File: config.mk
export PLATFORM = asap7
export DESIGN_NAME = wheel_score_tracker
export DESIGN_NICKNAME = d
export VERILOG_FILES = /design/src/rtl/wheel_score_tracker.sv
export SDC_FILE = /design/constraint.sdc
export NUM_CORES = 1
export LEC_CHECK = 0
export ABC_CLOCK_PERIOD_IN_PS = 595
export CAP_MARGIN = 20
export CELL_PAD_IN_SITES_DETAIL_PLACEMENT = 0
export CELL_PAD_IN_SITES_GLOBAL_PLACEMENT = 1
export CORE_MARGIN = 0.5
export CORE_UTILIZATION = 38
export CORNER = BC
export DETAILED_ROUTE_END_ITERATION = 12
export DONT_BUFFER_PORTS = 1
export MAX_ROUTING_LAYER = M5
export PLACE_DENSITY_LB_ADDON = 0.1
export REMOVE_ABC_BUFFERS = 1
export SETUP_SLACK_MARGIN = 30.0
export SYNTH_ARGS = -nofsm -noshare
export SYNTH_HDL_FRONTEND = slang
export SYNTH_SLANG_ARGS = --single-unit
File: constraint.sdc
# times in ps, capacitances in fF
create_clock -name clk -period 595 [get_ports clk]
set_input_delay 119 -clock clk [delete_from_list [all_inputs] [get_ports clk]]
set_output_delay 119 -clock clk [all_outputs]
set_load 0.5 [all_outputs]
File: src/rtl/wheel_score_tracker.sv
// Turn-based multi-player score tracker for the spinning wheel game.
// Tracks per-player scores, rotates turns and ends the game on a win or after MAX_ROUNDS rounds.
module wheel_score_tracker #(
    parameter int NUM_PLAYERS = 4,
    parameter int SCORE_W     = 4,
    parameter int PTS_W       = 2,
    parameter int WIN_SCORE   = 12,
    parameter int MAX_ROUNDS  = 8,
    parameter int SATURATE    = 0,
    localparam int PLAYER_W   = (NUM_PLAYERS > 1) ? $clog2(NUM_PLAYERS) : 1,
    localparam int ROUND_W    = $clog2(MAX_ROUNDS + 1)
) (
    input  logic                           clk,
    input  logic                           reset,
    input  logic                           enable,
    input  logic                           start,
    input  logic                           spin_valid,
    input  logic                           spin_bit,
    input  logic [PTS_W-1:0]               spin_points,
    output logic [NUM_PLAYERS*SCORE_W-1:0] score_flat,
    output logic [PLAYER_W-1:0]            current_player,
    output logic [ROUND_W-1:0]             round_count,
    output logic                           busy,
    output logic                           done,
    output logic [PLAYER_W-1:0]            winner,
    output logic                           tie
);

    typedef enum logic [1:0] {
        IDLE,
        PLAY,
        DONE
    } state_t;

    localparam int                 SUM_W       = SCORE_W + 1;
    localparam logic [31:0]        WIN_U       = 32'(WIN_SCORE);
    localparam logic [PLAYER_W-1:0] LAST_PLAYER = PLAYER_W'(NUM_PLAYERS - 1);
    localparam logic [ROUND_W-1:0] ROUND_LIMIT = ROUND_W'(MAX_ROUNDS);

    state_t               state_q, state_d;
    logic [SCORE_W-1:0]   score_q [NUM_PLAYERS];
    logic [SCORE_W-1:0]   score_d [NUM_PLAYERS];
    logic [PLAYER_W-1:0]  cur_q, cur_d;
    logic [ROUND_W-1:0]   round_q, round_d;
    logic [PLAYER_W-1:0]  winner_q, winner_d;
    logic                 tie_q, tie_d;

    logic [SUM_W-1:0]     sum;
    logic [SCORE_W-1:0]   hit_score;
    logic [SCORE_W-1:0]   new_score;
    logic                 last_turn;
    logic [SCORE_W-1:0]   best;
    logic [PLAYER_W-1:0]  best_idx;
    logic                 dup;

    always_ff @(posedge clk or posedge reset) begin
        if (reset) begin
            state_q <= IDLE;
        end else begin
            state_q <= state_d;
        end
    end

    always_comb begin
        state_d   = state_q;
        score_d   = score_q;
        cur_d     = cur_q;
        round_d   = round_q;
        winner_d  = winner_q;
        tie_d     = tie_q;
        best      = '0;
        best_idx  = '0;
        dup       = 1'b0;

        // The sum carries one extra bit so saturation can see the overflow.
        sum       = SUM_W'(score_q[cur_q]) + SUM_W'(spin_points);
        if (SATURATE != 0) begin
            hit_score = sum[SCORE_W] ? {SCORE_W{1'b1}} : sum[SCORE_W-1:0];
        end else begin
            hit_score = sum[SCORE_W-1:0];
        end
        new_score = spin_bit ? score_q[cur_q] : hit_score;
        last_turn = (cur_q == LAST_PLAYER);

        case (state_q)
            IDLE, DONE: begin
                if (enable && start) begin
                    state_d = PLAY;
                    for (int p = 0; p < NUM_PLAYERS; p++) begin
                        score_d[p] = '0;
                    end
                    cur_d    = '0;
                    round_d  = '0;
                    winner_d = '0;
                    tie_d    = 1'b0;
                end
            end
            PLAY: begin
                if (enable && spin_valid) begin
                    score_d[cur_q] = new_score;
                    cur_d = last_turn ? '0 : cur_q + PLAYER_W'(1);
                    if (last_turn) begin
                        round_d = round_q + ROUND_W'(1);
                    end
                    if (32'(new_score) >= WIN_U) begin
                        state_d  = DONE;
                        winner_d = cur_q;
                        tie_d    = 1'b0;
                    end else if (last_turn && (round_q + ROUND_W'(1) == ROUND_LIMIT)) begin
                        // Lowest index wins among equal maxima; any repeat of the maximum is a tie.
                        state_d  = DONE;
                        best     = score_d[0];
                        best_idx = '0;
                        dup      = 1'b0;
                        for (int p = 1; p < NUM_PLAYERS; p++) begin
                            if (score_d[p] > best) begin
                                best     = score_d[p];
                                best_idx = PLAYER_W'(p);
                                dup      = 1'b0;
                            end else if (score_d[p] == best) begin
                                dup = 1'b1;
                            end
                        end
                        winner_d = best_idx;
                        tie_d    = dup;
                    end
                end
            end
            default: state_d = IDLE;
        endcase
    end

    always_ff @(posedge clk or posedge reset) begin
        if (reset) begin
            for (int p = 0; p < NUM_PLAYERS; p++) begin
                score_q[p] <= '0;
            end
            cur_q    <= '0;
            round_q  <= '0;
            winner_q <= '0;
            tie_q    <= 1'b0;
        end else begin
            score_q  <= score_d;
            cur_q    <= cur_d;
            round_q  <= round_d;
            winner_q <= winner_d;
            tie_q    <= tie_d;
        end
    end

    always_comb begin
        score_flat = '0;
        for (int p = 0; p < NUM_PLAYERS; p++) begin
            score_flat[p*SCORE_W +: SCORE_W] = score_q[p];
        end
    end

    assign current_player = cur_q;
    assign round_count    = round_q;
    assign winner         = winner_q;
    assign tie            = tie_q;
    assign busy           = (state_q == PLAY);
    assign done           = (state_q == DONE);

endmodule

==> metrics.md, run 1 <==
| Metric | Value |
|---|---|
| Status | `finished, final reports clean` |
| # fillers | `515` |
| Total CTS buffers | `3` |
| Dpl ws | `83.1 ps` |
| IO buf count | `0` |
| HPWL Detailed | `640 um` |
| Clock buffer depth | `2` |
| RSZ-0062 raised after global routing | `no` |
| Worst-Margin Slew | `173 ps` |
| Most frequent cells in the layout | `INVx1, DFFASRHQNx1, TIEHIx1` |
| DRC viols | `0` |
| Fin. Hold Viols | `0` |
| CTS Hold Bufs | `0` |
| Root buffer cell | `BUFx2` |
| Clk slew on worst S/H paths | `39 ps` |
| CP Capture Type | `flip-flop` |
| Fmax | `1900 MHz` |
| Final #Nets | `328` |
| Routed vias | `2745` |
| Initial Util | `0.393` |
| Post-CTS Setup Bufs | `0` |
| GRT Total Usage | `0.110` |
| Row Count | `36` |
| Placer Congestion | `0.580` |
| Pwr dens | `14600 nW/um2` |
| Critical path launch point type | `flip-flop` |
| Syn avg cell area | `0.127 um2` |
| Share of cells above drive strength 1 | `0.286` |
| Worst path most repeated cell | `OAI22x1` |
| Asr flop ratio synth | `1.00` |
| Core ar. | `96.1 um2` |
| Buf+Inv Stages, Crit Path | `1` |
| Commonest non-fill, non-tap cell in the layout | `INVx1` |
| Synth Instances | `297` |
| Relative slew slack | `0.460` |
| Crit Path Class | `flip-flop to flip-flop` |
| Hold Crit Class | `flip-flop to flip-flop` |
| Final worst path period share | `0.883` |
| Post-synthesis cell type count | `40` |
| Worst VDD drop | `3850 uV` |
| Global-route wire length before repair | `1290 um` |
| Worst path max stage delay | `76 ps` |
| Vias in the first global route | `2496` |
| Setup ws final | `69.5 ps` |
| # clock sinks | `27` |
| Total of max-cap violations | `0` |
| Final Skew | `4.65 ps` |
| Die area | `120 um2` |
| CTS tree | `done` |
| Grt total ovfl | `0` |
| Ys Warns | `1` |
| CP required | `622 ps` |
| Largest net degree at the start of global routing | `28` |
| Register area share after synthesis | `0.271` |
| Critical-path top delay cell | `DFFASRHQNx1` |
| CP Data Arrival Time | `552 ps` |
| #FFs+latches synth | `27` |
| Tot Pwr | `590 uW` |
| Crit-path cells | `NAND2x1 -> OA211x2 -> NOR2x1 -> FAx1 -> INVx1 -> AND4x1 -> AO21x1 -> XNOR2x2 -> NAND2x1 -> OAI22x1 -> AO32x1 -> OA21x2 -> OAI22x1 -> NAND2x2 -> OA211x2 -> MAJx2 -> AO221x1 -> OAI22x1` |
| Worst-Skew Late Latency | `41 ps` |
| Drt initial violations | `67` |
| Fin crit period | `526 ps` |
| Number of vias per cell | `7.04` |
| Area Overhead vs Synth | `6.91%` |
| Chip height | `11.0 um` |
| TNS Setup | `0 ps` |
| Final setup viols | `0` |
| Leakage power | `0.0230 uW` |
| CP Max Fanout | `12` |
| Pre-Repair DR Iteration Count | `2` |
| Synthesized area | `37.8 um2` |
| I/O pin cnt | `35` |
| Drt total wl | `822 um` |
| Post-route antenna net violation count | `0` |
| Post-CTS Resized | `0` |
| WL/cell | `2.11 um` |
| Ys flop type | `DFFASRHQNx1` |
| H-tree Lvls | `1` |
| Top delay family on crit path | `compound AO/OA/AOI/OAI gates` |
| Die Wd | `11.0 um` |
| Antenna cells | `0` |
| Max-slew violations | `0` |
-- metrics by stage --
| stage | hold WS, ps | std cells | cell area (um2) | utilization |
|---|---|---|---|---|
| 2_1_floorplan | 37.3 | 312 | 37.8 | - |
| 6_report | 39.3 | 390 | 40.4 | 0.420 |
| 3_5_place_dp | 39.3 | 386 | 40.1 | 0.417 |
| 4_1_cts | 39.8 | 390 | 40.4 | 0.420 |
| 3_3_place_gp | 39.1 | 386 | 40.1 | 0.417 |
| 5_1_grt | 40.7 | 390 | 40.4 | 0.420 |
-- cell usage after synthesis, drive strengths merged (2+ instances only) --
| library cell | n | area share |
|---|---|---|
| AO22 | 13 | 0.045 |
| AND3 | 14 | 0.032 |
| MAJ | 2 | 0.0069 |
| AND2 | 12 | 0.028 |
| OR4 | 2 | 0.0054 |
| XOR2 | 5 | 0.021 |
| NAND2 | 22 | 0.053 |
| XNOR2 | 20 | 0.085 |
| OAI22 | 6 | 0.023 |
| AND4 | 7 | 0.019 |
| AO32 | 3 | 0.0093 |
| OA21 | 10 | 0.027 |
| AOI21 | 2 | 0.0062 |
| OA211 | 13 | 0.040 |
| BUF | 11 | 0.029 |
| AO21 | 29 | 0.068 |
| OAI21 | 8 | 0.025 |
| DFFASRHQN | 27 | 0.27 |
| NOR2 | 17 | 0.039 |
| INV | 40 | 0.048 |
| AO31 | 3 | 0.019 |
| OA22 | 3 | 0.012 |
| OR3 | 8 | 0.019 |
| NOR3 | 4 | 0.017 |
| OR2 | 8 | 0.019 |
-- layout make-up --
type / instances / area [um2] / share of cell area
multi-input combinational: 218 / 24.6 / 0.608
timing repair buffer: 2 / 0.175 / 0.00433
inverter: 40 / 1.82 / 0.0451
clock inverter: 1 / 0.0875 / 0.00217
sequential: 27 / 10.2 / 0.254
clock buffer: 3 / 0.219 / 0.00542
tie: 27 / 1.18 / 0.0293
tap: 72 / 2.10 / 0.0520
-- path summary, 6_finish.rpt --
check                                                   start                         end  slack (ps)  cells past startpoint
worst max-delay path            current_player[0]$_DFFE_PP0P_             tie$_DFFE_PP0P_          69                     18
worst min-delay path                score_flat[4]$_DFFE_PP0P_   score_flat[4]$_DFFE_PP0P_          39                      1
worst max register to register  current_player[0]$_DFFE_PP0P_             tie$_DFFE_PP0P_          69                     18
worst min register to register      score_flat[4]$_DFFE_PP0P_   score_flat[4]$_DFFE_PP0P_          39                      1
max in group asynchronous                               reset   score_flat[6]$_DFFE_PP0P_         461                      1
min in group asynchronous                               reset  score_flat[13]$_DFFE_PP0P_         104                      1
-- kinds of logic (layout without fill, tap and decap cells) --
group / count (synthesis) / count (layout) / share of synthesized area
AO/OA/AOI/OAI: 94 / 94 / 0.294
adder cells (fa/ha/maj): 3 / 3 / 0.0124
flip-flops: 27 / 27 / 0.271
AND/OR/NAND/NOR: 96 / 96 / 0.238
buffers and inverters: 51 / 46 / 0.0776
XOR/XNOR: 25 / 25 / 0.106
other: 1 / 27 / 0.00116
-- where the power goes --
| group | total (uW) | leakage (uW) | internal, uW | switching, uW |
|---|---|---|---|---|
| sequential | 88.8 | 0.00274 | 67.2 | 21.6 |
| combinational | 469 | 0.0201 | 227 | 242 |
| clock | 32.0 | 0.000196 | 8.26 | 23.7 |
| total | 590 | 0.0230 | 302 | 288 |
-- registers in the layout, indices dropped and copies added, names as in the netlist --
name            count
current_player      2
tie                 1
round_count         4
score_flat         16
state_q             2
winner              2
-- layer usage --
layer	wire length [um]	vias to the layer above	GRT usage
M7	0	-	-
M6	0	0	-
M5	24	0	0.0188
M4	55	26	0.0162
M3	387	123	0.163
M2	355	1551	0.215
M1	-	1045	-
No activity file was read; power rests on OpenSTA's default activity.
==> run 2: changes to the inputs <==
- ABC_AREA: not set -> 1
==> run 2 against run 1 <==
Net effect: first-iteration DRC count down 84%; die area up 13%; clock skew up 0.062 ps; fmax down 2.2%; cell area up 15%; utilization down 0.38 points; worst setup slack worse by 12 ps; hold slack better by 10 ps; count of clock-buffer cells in the layout unchanged; critical endpoint unchanged; highest routed layer unchanged.
==> metrics.md, run 2 <==
| Metric | Value |
|---|---|
| I/O pin cnt | `35 (unchanged)` |
| R2R Setup Slk | `58 ps (-12 ps)` |
| Total CTS buffers | `3 (unchanged)` |
| Chip height | `11.7 um (+6.3%)` |
| Final #Nets | `404 (+23%)` |
| Final worst path period share | `0.903 (+0.0200)` |
| Synth top area share | `0.237 (-0.0338)` |
| TNS Setup | `0 ps (unchanged)` |
| Crit Path Class | `flip-flop to flip-flop` |
| Status | `finished, final reports clean` |
| Hold path depth | `1 (unchanged)` |
| Worst-Skew Late Latency | `40 ps (about the same)` |
| Most frequent cells in the layout | `INVx1, AOI21x1, OAI21x1` |
| Largest net degree at the start of global routing | `28 (unchanged)` |
| Top delay family on crit path | `compound AO/OA/AOI/OAI gates` |
| H-tree Lvls | `1 (unchanged)` |
| Worst setup path startpoint | `current_player[0]$_DFFE_PP0P_` |
| Die area | `136 um2 (+13%)` |
| Worst path max stage delay | `57 ps (-19 ps)` |
| Clk slew on worst S/H paths | `38 ps (about the same)` |
| Register area share after synthesis | `0.237 (-0.0338)` |
| Final Skew | `4.71 ps (+0.0622 ps)` |
| Dpl ws | `46.6 ps (-36.5 ps)` |
| CP Max Fanout | `14 (+2)` |
| CP Capture Type | `flip-flop` |
| IO buf count | `0 (unchanged)` |
| Die Wd | `11.7 um (+6.3%)` |
| CP required | `622 ps (about the same)` |
| Ys Warns | `1 (unchanged)` |
| Fin. Hold Viols | `0 (unchanged)` |
| Relative slew slack | `0.473 (+0.0133)` |
| Worst path most repeated cell | `OAI21x1` |
| Global-route wire length before repair | `1470 um (+14%)` |
| Worst setup path end | `tie$_DFFE_PP0P_` |
| Syn avg cell area | `0.118 um2 (-7.3%)` |
| Top post-synthesis cells by count | `INVx1, AOI21x1, OAI21x1` |
| Max-slew violations | `0 (unchanged)` |
| Synth Instances | `366 (+23%)` |
| Fmax | `1860 MHz (-2.2%)` |
| Drt total wl | `906 um (+10%)` |
| Fin crit period | `537 ps (+11.9 ps)` |
| Core Util, Final | `0.417 (-0.00377)` |
| Initial Util | `0.387 (-0.00604)` |
| Hold Crit Class | `flip-flop to flip-flop` |
| Buf+Inv Stages, Crit Path | `6 (+5)` |
| # clock sinks | `27 (unchanged)` |
| Most frequent cell after synthesis | `INVx1` |
| #FFs+latches synth | `27 (unchanged)` |
| RSZ-0062 raised after global routing | `no` |
| Total of max-cap violations | `0 (unchanged)` |
| Post-route antenna net violation count | `0 (unchanged)` |
| Number of vias per cell | `6.31 (-10%)` |
| Core ar. | `111 um2 (+16%)` |
| Row Count | `39 (+8.3%)` |
| Antenna cells | `0 (unchanged)` |
| Post-synthesis cell type count | `30 (-25%)` |
| Clock buffer depth | `2 (unchanged)` |
| CP Data Arrival Time | `565 ps (+12 ps)` |
| WL/cell | `1.92 um (-8.9%)` |
| Routed vias | `2977 (+8.5%)` |
| CTS tree | `done` |
| End of the worst register-to-register path | `tie$_DFFE_PP0P_` |
| Critical-path top delay cell | `DFFASRHQNx1` |
| DRC viols | `0 (unchanged)` |
| Synthesized area | `43.1 um2 (+14%)` |
| HPWL Detailed | `742 um (+16%)` |
| Drt initial violations | `11 (-84%)` |
| Final setup viols | `0 (unchanged)` |
| Pre-Repair DR Iteration Count | `2 (unchanged)` |
| Yosys top cell by area | `DFFASRHQNx1` |
| Ys flop type | `DFFASRHQNx1` |
| Share of cells above drive strength 1 | `0.168 (-0.119)` |
| Worst-Margin Slew | `168 ps (-4.26 ps)` |
| Worst r2r path cells | `29 (+11)` |
| Area contributors post-synth | `DFFASRHQNx1, AOI21x1, OAI21x1` |
| Area Overhead vs Synth | `7.60%` |
| GRT Total Usage | `0.111 (+0.00111)` |
| Commonest non-fill, non-tap cell in the layout | `INVx1` |
| Setup ws final | `57.6 ps (-11.9 ps)` |
| Vias in the first global route | `2814 (+13%)` |
| Root buffer cell | `BUFx2` |
| CTS Hold Bufs | `0 (unchanged)` |
| Critical path launch point type | `flip-flop` |
| Placer Congestion | `0.566 (-2.3%)` |
| Asr flop ratio synth | `1.00 (unchanged)` |
| Max reg flops | `16 (unchanged)` |
| # fillers | `630 (+22%)` |
| Grt total ovfl | `0 (unchanged)` |
| Origin of the critical flop-to-flop path | `current_player[0]$_DFFE_PP0P_` |
| Crit path depth | `29 (+11)` |
==> run 2: per-stage QoR <==
step                      hold WS [ps]  area [um2]  cells
after floorplan                   47.9        43.1    383
after global placement            49.3        45.7    464
after detailed placement          50.3        45.7    464
after CTS                         51.0        46.0    468
after global routing              53.0        46.4    472
final                             49.7        46.4    472
==> run 2: area by class of cell <==
class | instances | area (um2) | area share
Clock buffer | 3 | 0.219 | 0.00471
Clock inverter | 1 | 0.0875 | 0.00188
Inverter | 75 | 3.43 | 0.0738
Multi-Input combinational cell | 254 | 28.3 | 0.610
Sequential cell | 27 | 10.2 | 0.220
Tap cell | 78 | 2.27 | 0.0490
Tie cell | 27 | 1.18 | 0.0254
Timing Repair Buffer | 7 | 0.700 | 0.0151
==> run 2: timing repair <==
item	4_1_cts	5_1_grt
setup buffers	0	4
resized for setup	0	1
endpoints found under the setup margin	0	3
==> run 2: cells by family (layout without fill, tap and decap cells) <==
logic type               Yosys count  after routing  synth area share
AO/OA/AOI/OAI                    123            123             0.327
flip-flops                        27             27             0.237
other                              1             27           0.00101
XOR/XNOR                           9              9            0.0338
buffers and inverters             84             86             0.106
AND/OR/NAND/NOR                  121            121             0.290
adder cells (fa/ha/maj)            1              1           0.00473
==> run 2: worst min-delay path by stage <==
stage,startpoint,end,slack [ps]
after floorplan,tie$_DFFE_PP0P_,tie$_DFFE_PP0P_,48
after global placement,state_q[0]$_DFFE_PP0P_,round_count[1]$_DFFE_PP0P_,49
after detailed placement,winner[1]$_DFFE_PP0P_,winner[1]$_DFFE_PP0P_,50
after CTS,state_q[0]$_DFFE_PP0P_,round_count[1]$_DFFE_PP0P_,51
after global routing,winner[1]$_DFFE_PP0P_,winner[1]$_DFFE_PP0P_,53
final,state_q[0]$_DFFE_PP0P_,round_count[1]$_DFFE_PP0P_,50
==> run 2: metal layers <==
layer  GRT usage  wire, um  up-vias
M7             -         0        -
M6             -         0        0
M5       0.00978        16        0
M4        0.0243        54       17
M3         0.174       446       93
M2         0.206       388     1668
M1             -         -     1199
Power of run 2 is not shown: default switching activity piles up to over one toggle a cycle in this logic, so the estimate is an artifact.
